File: config.mk
export PLATFORM = asap7
export DESIGN_NAME = bus_axi_bridge
export DESIGN_NICKNAME = d
export VERILOG_FILES = /design/src/rtl/bus_axi_bridge.sv
export SDC_FILE = /design/constraint.sdc
export NUM_CORES = 1
export LEC_CHECK = 0
export BUFFER_PORTS_ARGS = -buffer_cell BUFx2_ASAP7_75t_R
export CORE_MARGIN = 1
export CORE_UTILIZATION = 50
export CORNER = TC
export CTS_BUF_LIST = BUFx4_ASAP7_75t_R
export CTS_CLUSTER_DIAMETER = 30
export DETAILED_ROUTE_END_ITERATION = 12
export PLACE_DENSITY = 0.84
export SETUP_SLACK_MARGIN = 10.0
export SLEW_MARGIN = 25
export SYNTH_ARGS = -nofsm -noshare
export SYNTH_HDL_FRONTEND = slang
export SYNTH_SLANG_ARGS = --single-unit
export TNS_END_PERCENT = 20
File: constraint.sdc
# times in ps, capacitances in fF
create_clock -name clk -period 321 [get_ports clk]
set_clock_uncertainty 10 [all_clocks]
set_input_delay 16.05 -clock clk [delete_from_list [all_inputs] [get_ports clk]]
set_output_delay 16.05 -clock clk [all_outputs]
set_load 2 [all_outputs]
File: src/rtl/bus_axi_bridge.sv
// ---------------------------------------------------------------------------
// bus_axi_bridge
//
// Purpose:
//   Bridges a simple Avalon-style slave bus (read/write strobes with
//   waitrequest) onto an AXI4 master port. Only one transaction is in flight
//   at a time, and every AXI transaction is a single-beat INCR burst.
//   A response-wait timeout keeps the slave bus from locking up when the
//   AXI side never answers.
//
// Parameters:
//   ADDR_W  - address width
//   DATA_W  - data width (32, 64 or 128)
//   ID_W    - AXI ID width
//   AXI_ID  - ID driven on awid/arid and required on bid/rid
//   TIMEOUT - response-wait limit in cycles, 0 disables the timeout
//
// Ports:
//   clk, rst_n             - clock (rising edge), async active-low reset
//   slv_bus_*              - slave-side request/response bus
//   mst_axi_aw* / mst_axi_w*  - AXI write address / write data channels
//   mst_axi_b*             - AXI write response channel
//   mst_axi_ar* / mst_axi_r*  - AXI read address / read data channels
// ---------------------------------------------------------------------------
module bus_axi_bridge #(
  parameter int ADDR_W  = 32,
  parameter int DATA_W  = 32,
  parameter int ID_W    = 4,
  parameter int AXI_ID  = 0,
  parameter int TIMEOUT = 1023
) (
  input  logic                clk,
  input  logic                rst_n,

  input  logic [ADDR_W-1:0]   slv_bus_addr,
  input  logic                slv_bus_read,
  input  logic                slv_bus_write,
  input  logic [DATA_W-1:0]   slv_bus_writedata,
  input  logic [DATA_W/8-1:0] slv_bus_byteenable,
  output logic [DATA_W-1:0]   slv_bus_readdata,
  output logic [1:0]          slv_bus_response,
  output logic                slv_bus_waitrequest,

  output logic [ID_W-1:0]     mst_axi_awid,
  output logic [ADDR_W-1:0]   mst_axi_awaddr,
  output logic [7:0]          mst_axi_awlen,
  output logic [2:0]          mst_axi_awsize,
  output logic [1:0]          mst_axi_awburst,
  output logic                mst_axi_awlock,
  output logic [3:0]          mst_axi_awcache,
  output logic [2:0]          mst_axi_awprot,
  output logic [3:0]          mst_axi_awqos,
  output logic                mst_axi_awvalid,
  input  logic                mst_axi_awready,

  output logic [DATA_W-1:0]   mst_axi_wdata,
  output logic [DATA_W/8-1:0] mst_axi_wstrb,
  output logic                mst_axi_wlast,
  output logic                mst_axi_wvalid,
  input  logic                mst_axi_wready,

  input  logic [ID_W-1:0]     mst_axi_bid,
  input  logic [1:0]          mst_axi_bresp,
  input  logic                mst_axi_bvalid,
  output logic                mst_axi_bready,

  output logic [ID_W-1:0]     mst_axi_arid,
  output logic [ADDR_W-1:0]   mst_axi_araddr,
  output logic [7:0]          mst_axi_arlen,
  output logic [2:0]          mst_axi_arsize,
  output logic [1:0]          mst_axi_arburst,
  output logic                mst_axi_arlock,
  output logic [3:0]          mst_axi_arcache,
  output logic [2:0]          mst_axi_arprot,
  output logic [3:0]          mst_axi_arqos,
  output logic                mst_axi_arvalid,
  input  logic                mst_axi_arready,

  input  logic [ID_W-1:0]     mst_axi_rid,
  input  logic [DATA_W-1:0]   mst_axi_rdata,
  input  logic [1:0]          mst_axi_rresp,
  input  logic                mst_axi_rlast,
  input  logic                mst_axi_rvalid,
  output logic                mst_axi_rready
);

  localparam logic [ID_W-1:0] ID_VAL  = ID_W'(AXI_ID);
  localparam logic [2:0]      AX_SIZE = 3'($clog2(DATA_W/8));
  localparam int              CNT_W   = (TIMEOUT > 1) ? $clog2(TIMEOUT + 1) : 1;
  localparam logic [CNT_W-1:0] TMO_VAL = CNT_W'(TIMEOUT);

  typedef enum logic [2:0] {
    IDLE,
    WADDR,
    WRESP,
    RADDR,
    RDATA,
    DONE
  } state_e;

  state_e                state_q, state_d;
  logic [ADDR_W-1:0]     addr_q, addr_d;
  logic [DATA_W-1:0]     wdata_q, wdata_d;
  logic [DATA_W/8-1:0]   wstrb_q, wstrb_d;
  logic                  awvalid_q, awvalid_d;
  logic                  wvalid_q, wvalid_d;
  logic                  arvalid_q, arvalid_d;
  logic [CNT_W-1:0]      cnt_q, cnt_d;
  logic [DATA_W-1:0]     readdata_q, readdata_d;
  logic [1:0]            resp_q, resp_d;
  logic                  abandon_q, abandon_d;

  logic                  req;
  logic                  busy;
  logic                  keep_result;
  logic                  timeout_hit;

  assign req  = slv_bus_read | slv_bus_write;
  assign busy = (state_q == WADDR) || (state_q == WRESP) ||
                (state_q == RADDR) || (state_q == RDATA);

  // A result is only published if the master has held its request for the
  // whole transaction; otherwise the AXI side finishes but the answer is lost.
  assign keep_result = req & ~abandon_q;

  assign timeout_hit = (TIMEOUT != 0) && (cnt_q == TMO_VAL);

  // Constant AXI sideband: single-beat INCR bursts of full bus width.
  assign mst_axi_awid    = ID_VAL;
  assign mst_axi_awlen   = 8'd0;
  assign mst_axi_awsize  = AX_SIZE;
  assign mst_axi_awburst = 2'b01;
  assign mst_axi_awlock  = 1'b0;
  assign mst_axi_awcache = 4'd0;
  assign mst_axi_awprot  = 3'd0;
  assign mst_axi_awqos   = 4'd0;
  assign mst_axi_arid    = ID_VAL;
  assign mst_axi_arlen   = 8'd0;
  assign mst_axi_arsize  = AX_SIZE;
  assign mst_axi_arburst = 2'b01;
  assign mst_axi_arlock  = 1'b0;
  assign mst_axi_arcache = 4'd0;
  assign mst_axi_arprot  = 3'd0;
  assign mst_axi_arqos   = 4'd0;
  assign mst_axi_wlast   = 1'b1;

  // Address and data come straight from the captured registers, which only
  // change in IDLE, so they are stable for as long as any valid is high.
  assign mst_axi_awaddr  = addr_q;
  assign mst_axi_araddr  = addr_q;
  assign mst_axi_wdata   = wdata_q;
  assign mst_axi_wstrb   = wstrb_q;
  assign mst_axi_awvalid = awvalid_q;
  assign mst_axi_wvalid  = wvalid_q;
  assign mst_axi_arvalid = arvalid_q;

  // Response channels are also open in IDLE so stray or late beats drain.
  assign mst_axi_bready  = (state_q == WRESP) || (state_q == IDLE);
  assign mst_axi_rready  = (state_q == RDATA) || (state_q == IDLE);

  assign slv_bus_readdata    = readdata_q;
  assign slv_bus_response    = resp_q;
  assign slv_bus_waitrequest = req & (state_q != DONE);

  always_comb begin
    state_d    = state_q;
    addr_d     = addr_q;
    wdata_d    = wdata_q;
    wstrb_d    = wstrb_q;
    awvalid_d  = awvalid_q;
    wvalid_d   = wvalid_q;
    arvalid_d  = arvalid_q;
    cnt_d      = cnt_q;
    readdata_d = readdata_q;
    resp_d     = resp_q;
    abandon_d  = abandon_q;

    case (state_q)
      IDLE: begin
        cnt_d     = '0;
        abandon_d = 1'b0;
        if (slv_bus_write) begin
          addr_d    = slv_bus_addr;
          wdata_d   = slv_bus_writedata;
          wstrb_d   = slv_bus_byteenable;
          awvalid_d = 1'b1;
          wvalid_d  = 1'b1;
          state_d   = WADDR;
        end else if (slv_bus_read) begin
          addr_d    = slv_bus_addr;
          wdata_d   = slv_bus_writedata;
          wstrb_d   = slv_bus_byteenable;
          arvalid_d = 1'b1;
          state_d   = RADDR;
        end
      end

      WADDR: begin
        // AW and W complete independently; a channel whose valid is already
        // low has finished its handshake earlier.
        if (awvalid_q && mst_axi_awready) begin
          awvalid_d = 1'b0;
        end
        if (wvalid_q && mst_axi_wready) begin
          wvalid_d = 1'b0;
        end
        if ((!awvalid_q || mst_axi_awready) && (!wvalid_q || mst_axi_wready)) begin
          state_d = WRESP;
        end
      end

      WRESP: begin
        if (mst_axi_bvalid && (mst_axi_bid == ID_VAL)) begin
          if (keep_result) begin
            resp_d = mst_axi_bresp;
          end
          state_d = DONE;
        end
      end

      RADDR: begin
        if (mst_axi_arready) begin
          arvalid_d = 1'b0;
          state_d   = RDATA;
        end
      end

      RDATA: begin
        if (mst_axi_rvalid && mst_axi_rlast && (mst_axi_rid == ID_VAL)) begin
          if (keep_result) begin
            readdata_d = mst_axi_rdata;
            resp_d     = mst_axi_rresp;
          end
          state_d = DONE;
        end
      end

      DONE: begin
        state_d = IDLE;
      end

      default: begin
        state_d = IDLE;
      end
    endcase

    // Timeout supervision overrides whatever the busy state decided above.
    if (busy) begin
      cnt_d     = cnt_q + CNT_W'(1);
      abandon_d = abandon_q | ~req;
      if (timeout_hit) begin
        state_d   = DONE;
        awvalid_d = 1'b0;
        wvalid_d  = 1'b0;
        arvalid_d = 1'b0;
        if (keep_result) begin
          readdata_d = '0;
          resp_d     = 2'b11;
        end
      end
    end
  end

  always_ff @(posedge clk or negedge rst_n) begin
    if (!rst_n) begin
      state_q    <= IDLE;
      addr_q     <= '0;
      wdata_q    <= '0;
      wstrb_q    <= '0;
      awvalid_q  <= 1'b0;
      wvalid_q   <= 1'b0;
      arvalid_q  <= 1'b0;
      cnt_q      <= '0;
      readdata_q <= '0;
      resp_q     <= 2'b00;
      abandon_q  <= 1'b0;
    end else begin
      state_q    <= state_d;
      addr_q     <= addr_d;
      wdata_q    <= wdata_d;
      wstrb_q    <= wstrb_d;
      awvalid_q  <= awvalid_d;
      wvalid_q   <= wvalid_d;
      arvalid_q  <= arvalid_d;
      cnt_q      <= cnt_d;
      readdata_q <= readdata_d;
      resp_q     <= resp_d;
      abandon_q  <= abandon_d;
    end
  end

endmodule

==> metrics.txt, run 1 <==
Fill cells around 620; CTS root buf BUFx4; Synth Flop Type DFFASRHQNx1; # diodes 0; distinct cell type count after synthesis 30; DR WL/cell 2.09 um; RSZ-0062 raised after global routing false; vias per cell 6.28; Iteration-0 DRC Markers 258; # clock sinks ~120; worst path required time 368 ps; Inserted Clock Buffers 17; start point of the worst hold path mst_axi_rvalid; Layout Cells excl Fill 1440; RR Startpoint state_q[2]; Post-DP HPWL 1640 um; core area approximately 170 um^2; Final nets roughly 1.5k; biggest area consumer among synthesized cells DFFASRHQNx1; Cell Area, Synth 88.3 um^2; final setup TNS 0 ps; final hold violation count 0; Fmax achieved 3.26 GHz; most common cell after layout, fill and taps aside BUFx2; chip height 15.3 um; Slew @ Worst Pin 178 ps; most frequent cells in the layout BUFx2, TIEHIx1, DFFASRHQNx1; Setup Crit Path Kind flop to flop; drt pass-1 iters 4; Reg2Reg Capture Point mst_axi_wdata[21]; fin crit share 0.956; PortBufs 261; max capacitance violation total 0; register area 45.1 um^2; worst hold-check path type primary input to flop; gr usage total 0.132; CP Max Fanout 47; share of the synthesized area in the top cell type 0.511; sequential fraction of the synthesis area 0.511; Inst Count DP 1085; flop2flop setup slack about 14 ps; CTS tree built; die area approximately 230 um^2; routed via count roughly 9.0k; number of I/O pins 321; Post-Synthesis Cells around 660; Final Slew Violations 0; crit path DAT 354 ps; ANT nets after route 0; Placer Congestion ~0.58; Register-to-Register Path Depth 6; Area Overhead vs Synth 56.0%; DRC viols 0; worst vdd ir 0.00519 V; Die Span X 15.3 um; clk buf depth 2; post-CTS setup buffers 0; Clock Latency Late Sink 75 ps; vias in the first global route 7893; # rows 48; post-route minimum period 307 ps; Yosys warning count 1; Worst Hold Path EP state_q[0]; normalized max-slew margin 0.445; GR Overflow Total 0; first-pass GRT wire length 3890 um; Pleak 105 nW; total wire length about 3000 um; CP Launch Type flop; Power Dens Cells 15800 nW/um^2; ranking of synthesized cells by area DFFASRHQNx1, AO21x1, BUFx2, AND2x2, INVx1; Initial Util 0.515; FF+latch count, synth 119; layout cell share with drive strength beyond 1 0.563; WHS Path Cells 4; Avg Cell Area, Syn 0.134 um^2; largest net degree at the start of global routing 50; Multi-input gate area 28.9 um^2; Post-synth ARST share 1.00; Critical Path Source state_q[2]; CTS clk-pin slew, worst paths 25 ps; Max H-tree Level 4; Critical Path Sink Type flop; status finished, final reports clean; Setup Viol. Count Final 0
[power by group]
group | internal [mW] | switching (mW)
logic | 0.549 | 0.633
registers | 0.603 | 0.0671
clock network | 0.122 | 0.204
[logic make-up (layout without fill, tap and decap cells)]
| kind of cell | Yosys count | count (layout) | share of synthesized area |
|---|---|---|---|
| xor gates and xnor gates | 3 | 3 | 0.00562 |
| AOI/OAI and AO/OA | 158 | 158 | 0.177 |
| and+or+nand+nor | 140 | 140 | 0.144 |
| other | 2 | 178 | 0.000991 |
| DFF | 119 | 119 | 0.511 |
| buffers and inverters | 237 | 746 | 0.161 |
[critical path, stage by stage, from the launching register on]
cell and delay [ps]:
DFFASRHQNx1 71, BUFx6f 30, AND3x1 44, OA21x2 32
BUFx6f 30, AND2x2 35, AO21x1 18
[flip-flops by register name (all words and copies together) (netlist names)]
signal            flops
cnt_q                10
mst_axi_awvalid       1
mst_axi_wvalid        1
abandon_q             1
mst_axi_wstrb         4
state_q               3
slv_bus_readdata     32
slv_bus_response      2
mst_axi_wdata        32
mst_axi_arvalid       1
mst_axi_araddr       32
[cell usage after synthesis, types with 5 or more instances]
master	number
DFFASRHQNx1	119
BUFx2	118
INVx1	114
AO21x1	104
AND2x2	75
OA211x2	34
NAND2x1	16
AND3x1	13
NOR2x1	8
OR3x1	8
OR4x1	6
AOI211x1	5
OA21x2	5
OAI21x1	5
OR2x2	5
[worst max-delay path by stage]
stage | to | slack, ps | depth (start not counted)
floorplan | cnt_q[7] | 27 | 6
global placement | slv_bus_readdata[30] | 29 | 5
detailed placement | mst_axi_wdata[1] | 26 | 5
CTS | mst_axi_wdata[14] | 16 | 6
global route | slv_bus_readdata[26] | 11 | 5
finish | mst_axi_wdata[21] | 14 | 6
[timing repair]
action,CTS,global route
hold endpoints to repair,143,98
gates resized for setup,0,3
hold buffers,224,98
setup endpoints to repair,0,34
[layer usage]
| layer | global-route usage | up-vias | routed length (um) |
|---|---|---|---|
| M2 | 0.261 | 4569 | 787 |
| M5 | 0.0567 | 0 | 219 |
| M7 | 0 | - | 0 |
| M3 | 0.274 | 1075 | 1500 |
| M1 | - | 3164 | - |
| M4 | 0.0579 | 229 | 492 |
| M6 | 0 | 0 | 0 |
[layout make-up]
cell class / count / share of cell area
clock inverter: 15 / 0.0139
sequential: 119 / 0.328
inverter: 114 / 0.0362
clock buffer: 17 / 0.0126
tap: 96 / 0.0203
multi-input combinational: 301 / 0.210
tie: 178 / 0.0565
timing repair buffer: 600 / 0.323
[per-stage QoR]
stage	util	power, mW	area, um^2	setup slack, ps	hold WS, ps
floorplan	-	1.46	96.0	27.2	-15.1
global placement	0.644	1.71	110	29.0	23.0
detailed placement	0.644	1.73	110	26.1	24.2
CTS	0.760	2.10	130	16.5	-13.0
global route	0.803	2.24	138	10.7	-3.42
finish	0.803	2.18	138	14.0	0.973
Power figures use the tool's default switching activity.
==> run 2, diff against run 1 <==
ABC_AREA = 1   (was not set)
CORE_UTILIZATION = 51   (was 50)
==> metrics.txt, run 2 <==
Setup Crit Path Kind flop to flop; CTS root buf BUFx4; core area 183 um^2 (+6.7%); Placer Congestion 0.565 (-3.2%); Setup Viol. Count Final 24 (+24); biggest area consumer among synthesized cells DFFASRHQNx1; Synth Flop Type DFFASRHQNx1; first-pass GRT wire length 4070 um (+4.6%); Buf/Inv on CP 3 (+1); post-route cell area 143 um^2 (+4.2%); CP Launch Type flop; CTS tree built; largest net degree at the start of global routing 75 (+50%); fin crit share 1.03 (+0.0761); # diodes 0 (unchanged); Reg2Reg Capture Point mst_axi_araddr[23]; total wire length 3000 um (unchanged); Cell Area, Synth 94.8 um^2 (+7.4%); Final Slew Violations 0 (unchanged); Worst path max stage delay 87 ps (+15 ps); Iteration-0 DRC Markers 238 (-7.8%); hold slack 3.32 ps (+2.34 ps); number of I/O pins 321 (unchanged); vias per cell 6.26 (-0.28%); synth cell count leaders INVx1, DFFASRHQNx1, BUFx2, AO21x1, AND3x1; most frequent cells in the layout BUFx2, INVx1, TIEHIx1; simple-gate share of the synthesized area 0.172 (+0.0279); Area Overhead vs Synth 51.3%; post-route minimum period 331 ps (+24.4 ps); CTS resizes 0 (unchanged); Die Span X 15.6 um (+2.3%); Final nets 1532 (+5.4%); Post-synth ARST share 1.00 (unchanged); register area 45.1 um^2 (unchanged); most common cell after layout, fill and taps aside BUFx2; Critical Path Sink Type flop; chip height 15.6 um (+2.3%); layout cell share with drive strength beyond 1 0.470 (-0.0927); RR Startpoint state_q[2]; vias in the first global route 8193 (+3.8%); Clock Latency Late Sink 73 ps (-2 ps); crit-path cells INVx3, NOR2x1, BUFx10, AND3x1, BUFx2, AO21x1; Multi-input gate area 33.6 um^2 (+16%); core occupancy in the finished layout 0.784 (-0.0192); Inserted Clock Buffers 17 (unchanged); critical path's slowest cell DFFASRHQNx1; start point of the worst hold path mst_axi_wready; ranking of synthesized cells by area DFFASRHQNx1, AO21x1, BUFx2, AND3x1, INVx1; complex-gate fraction of the synthesized area 0.182 (+0.00504); worst path required time 364 ps (-4 ps); Power Dens Cells 15800 nW/um^2 (-0.27%); Slew @ Worst Pin 160 ps (-17.4 ps); flop2flop setup slack -10 ps (-24 ps); sequential fraction of the synthesis area 0.476 (-0.0351); distinct cell type count after synthesis 33 (+10%); CP Max Fanout 74 (+57%); DR WL/cell 1.97 um (-5.4%); WHS Path Cells 6 (+2); # rows 50 (+4.2%); max capacitance violation total 0 (unchanged); FF+latch count, synth 119 (unchanged); Max H-tree Level 4 (unchanged); PortBufs 261 (unchanged); Adder-Cell Fraction of Synth Area 0 (unchanged); Pleak 112 nW (+6.6%); Post-DP HPWL 1670 um (+1.9%); Layout Cells excl Fill 1522 (+5.7%); final worst setup slack -10.4 ps (-24.4 ps); wl on M2 828 um (+5.2%); placed cell areas 116 um^2 (+5.0%); critical path's top delay family flip-flops; Fmax achieved 3.02 GHz (-7.4%); Initial Util 0.518 (+0.00321); ANT nets after route 0 (unchanged); Yosys warning count 1 (unchanged); xor/xnor share of the synthesized area 0 (-0.00562); worst hold-check path type primary input to flop; Post-Synthesis Cells 731 (+11%); clk buf depth 2 (unchanged); Worst Hold Path EP state_q[0]; status finished with violations; gr usage total 0.129 (-0.00316); M3 Routed Length 1530 um (+1.9%); combinational family with the most area after synthesis compound AO/OA/AOI/OAI gates; share of the synthesized area in the top cell type 0.476 (-0.0351); Inst Count DP 1152 (+6.2%); RSZ-0062 raised after global routing false; # clock sinks 119 (unchanged); normalized max-slew margin 0.499 (+0.0542); die area 244 um^2 (+4.6%); routed via count 9525 (+5.4%); violated checks setup timing; most frequent cell after synthesis INVx1; WL M4 481 um (-2.2%); DRC viols 0 (unchanged); Avg Cell Area, Syn 0.130 um^2 (-3.2%); Register-to-Register Path Depth 6 (unchanged); GR Overflow Total 0 (unchanged); CTS clk-pin slew, worst paths 21 ps (-4 ps); Fill cells 678 (+9.0%); final hold violation count 0 (unchanged); crit path DAT 374 ps (+21 ps); worst vdd ir 0.00703 V (+35%); drt pass-1 iters 4 (unchanged); max layer used M5
==> run 2: tightest hold or removal path: cells and delay by family <==
kind | cells | cell delay (ps)
AO/OA/AOI/OAI | 2 | 38
AND/OR/NAND/NOR | 1 | 10
buffers and inverters | 3 | 37
==> run 2: worst max-delay path by stage <==
stage	slack, ps	from	end	cells after the start
floorplan	43	cnt_q[1]	slv_bus_readdata[0]	9
CTS	21	state_q[0]	slv_bus_waitrequest	5
global route	3	state_q[2]	mst_axi_araddr[15]	6
detailed placement	25	cnt_q[1]	slv_bus_readdata[11]	8
finish	-10	state_q[2]	mst_axi_araddr[23]	6
global placement	28	state_q[2]	slv_bus_readdata[16]	7
==> run 2: logic make-up after synthesis <==
| kind of cell | after synthesis |
|---|---|
| other | 2 |
| AO/OA/AOI/OAI | 173 |
| AND/OR/NAND/NOR | 176 |
| buffers and inverters | 261 |
| flip-flops | 119 |
==> run 2: cell type report <==
cell class                 instances  area share
multi-input combinational        349       0.234
clock buffer                      20      0.0142
tap                              100      0.0203
tie                              178      0.0543
inverter                         133      0.0413
sequential                       119       0.314
clock inverter                    11     0.00539
timing repair buffer             612       0.316
==> run 2: where the power goes <==
part           total, mW  leakage (nW)  switching (mW)  internal, mW
combinational       1.26          87.2           0.696         0.567
clock              0.290          3.18           0.168         0.123
sequential         0.709          21.1          0.0736         0.635
total               2.26           112           0.938          1.32
==> run 2: per-layer routing <==
layer	vias to the layer above	track usage
M7	-	0
M5	0	0.0413
M2	4820	0.264
M6	0	0
M3	1109	0.266
M4	205	0.0610
M1	3391	-
==> run 2: stage by stage <==
stage / TNS, ps / power, mW / setup WS (ps)
6_report: -121 / 2.26 / -10.4
4_1_cts: 0 / 2.16 / 21.5
3_5_place_dp: 0 / 1.78 / 24.6
2_1_floorplan: 0 / 1.52 / 43.0
5_1_grt: 0 / 2.32 / 3.18
3_3_place_gp: 0 / 1.77 / 27.7
==> run 2: timing repair <==
item                                   in CTS  in global routing
endpoints found under the hold margin     228                 53
hold buffers                              239                 95
setup buffers                               0                  5
setup endpoints to repair                   0                 32
==> run 3, diff against run 2 <==
clock period = 340 ps   (was 321 ps; I/O delays follow)
==> metrics.txt, run 3 (synthesis results as in run 2) <==
status finished, final reports clean; Max H-tree Level 4 (unchanged); Placer Congestion 0.579 (+2.5%); # rows 50 (unchanged); Setup Crit Path Kind flop to flop; critical path's slowest cell DFFASRHQNx1; Setup Slack @ Placement 17.4 ps (-7.14 ps); DRC viols 0 (unchanged); ANT nets after route 0 (unchanged); post-route minimum period 333 ps (+1.72 ps); Final Slew Violations 0 (unchanged); fin crit share 0.980 (-0.0526); CTS clk-pin slew, worst paths 23 ps (+2 ps); crit path DAT 377 ps (+3 ps); layout cell share with drive strength beyond 1 0.468 (-0.00187); DR WL/cell 1.97 um (about the same); Power Dens Cells 14900 nW/um^2 (-5.8%); final setup TNS 0 ps (+121 ps); most frequent cells in the layout BUFx2, INVx1, TIEHIx1; RR Startpoint state_q[2]; Multi-input gate area 33.6 um^2 (unchanged); Setup Viol. Count Final 0 (-100%); Critical Path Source state_q[2]; Fmax achieved 3.00 GHz (-0.52%); # diodes 0 (unchanged); Iteration-0 DRC Markers 231 (-2.9%); Int Power 1.24 mW (-6.5%); final hold violation count 0 (unchanged); CP Max Fanout 74 (unchanged); register area 45.1 um^2 (unchanged); Post-DP HPWL 1670 um (-0.35%); Die Span X 15.6 um (unchanged); Pleak 111 nW (-0.34%); first-pass GRT wire length 4190 um (+2.9%); CTS root buf BUFx4; Area Overhead vs Synth 51.2% (about the same); start point of the worst hold path mst_axi_rdata[19]; normalized max-slew margin 0.575 (+0.0757); Final nets 1526 (-0.39%); RSZ-0062 raised after global routing false; gr usage total 0.133 (+0.00416); total wire length 2990 um (-0.40%); CTS tree built; vias per cell 6.28 (+0.37%); clk buf depth 2 (unchanged); Tot Pwr 2.13 mW (-5.8%); crit-path cells INVx3, NOR2x1, BUFx10, AND3x1, AOI211x1, BUFx2, AOI21x1; PortBufs 261 (unchanged); hold slack 4.44 ps (+1.12 ps); worst path required time 384 ps (+20 ps); Fill cells 686 (+1.2%); Comb pwr share 0.555 (-0.003); Clock Latency Late Sink 75 ps (+3 ps); core occupancy in the finished layout 0.783 (about the same); WL M4 500 um (+4.0%); die area 244 um^2 (unchanged); vias in the first global route 8325 (+1.6%); Buf/Inv on CP 3 (unchanged); # clock sinks 119 (unchanged); number of I/O pins 321 (unchanged); most common cell after layout, fill and taps aside BUFx2; worst hold-check path type primary input to flop; routed via count 9529 (+0.042%); final worst setup slack 6.84 ps (+17.3 ps); worst vdd ir 0.00686 V (-2.5%); wl on M2 835 um (+0.85%); Reg power frac 0.315 (+0.002); max capacitance violation total 0 (unchanged); largest net degree at the start of global routing 75 (unchanged); Psw 0.891 mW (-4.9%); Clock Power Share 0.130 (+0.002); M3 Routed Length 1510 um (-1.6%); Slew @ Worst Pin 136 ps (-24.2 ps); Initial Util 0.518 (unchanged); Sw Share 0.418 (+0.00407); Critical Path Sink Type flop; chip height 15.6 um (unchanged); CP Launch Type flop; core area 183 um^2 (unchanged); critical path's top delay family buffers and inverters; drt pass-1 iters 4 (unchanged); GR Overflow Total 0 (unchanged); Worst path max stage delay 89 ps (+2 ps); Inserted Clock Buffers 17 (unchanged)
[run 3: changes by cell type in the layout (fill, tap and decap cells not counted), sizes merged]
cell,before,now
BUF,632,624
INV,144,147
[run 3: power by group through the flow]
stage,sequential [mW],clock (mW),combinational (mW)
after detailed placement,0.677,0,1.00
after global routing,0.677,0.290,1.22
after floorplan,0.666,0,0.771
after CTS,0.665,0.277,1.10
after global placement,0.674,0,0.993
final,0.671,0.276,1.18
[run 3: final timing paths]
kind / endpoint / slack, ps / depth (start not counted)
min: slv_bus_readdata[19] / 4 / 6
min in group asynchronous: mst_axi_araddr[21] / 6 / 6
max in group asynchronous: slv_bus_readdata[4] / 227 / 8
max reg2reg: state_q[1] / 7 / 7
max: state_q[1] / 7 / 7
min reg2reg: cnt_q[8] / 52 / 1
[run 3: routing by layer]
metal,global-route usage,part of all wire
M6,0,0
M4,0.0564,0.17
M3,0.278,0.50
M5,0.0370,0.049
M2,0.281,0.28
M7,0,0
[run 3: final cells by class]
class                           count  share of cell area
Clock buffer                       18              0.0128
Sequential cell                   119               0.315
Timing Repair Buffer              606               0.315
Clock inverter                     14             0.00722
Tie cell                          178              0.0543
Tap cell                          100              0.0203
Multi-Input combinational cell    349               0.234
Inverter                          133              0.0413
[run 3: worst register-to-register path, stage by stage (launching register included)]
cell,delay (ps)
DFFASRHQNx1,89
INVx3,29
NOR2x1,24
BUFx10,37
AND3x1,74
AOI211x1,15
BUFx2,25
AOI21x1,11
[run 3: timing repair]
item	in CTS	in global routing
hold buffers	239	93
gates resized for setup	0	2
setup endpoints to repair	0	31
setup buffers	0	1
endpoints found under the hold margin	159	59
[run 3: stage by stage]
step	area [um^2]	std cells
after floorplan	102	907
after global placement	116	1150
after detailed placement	116	1150
after CTS	136	1421
after global routing	143	1517
final	143	1517
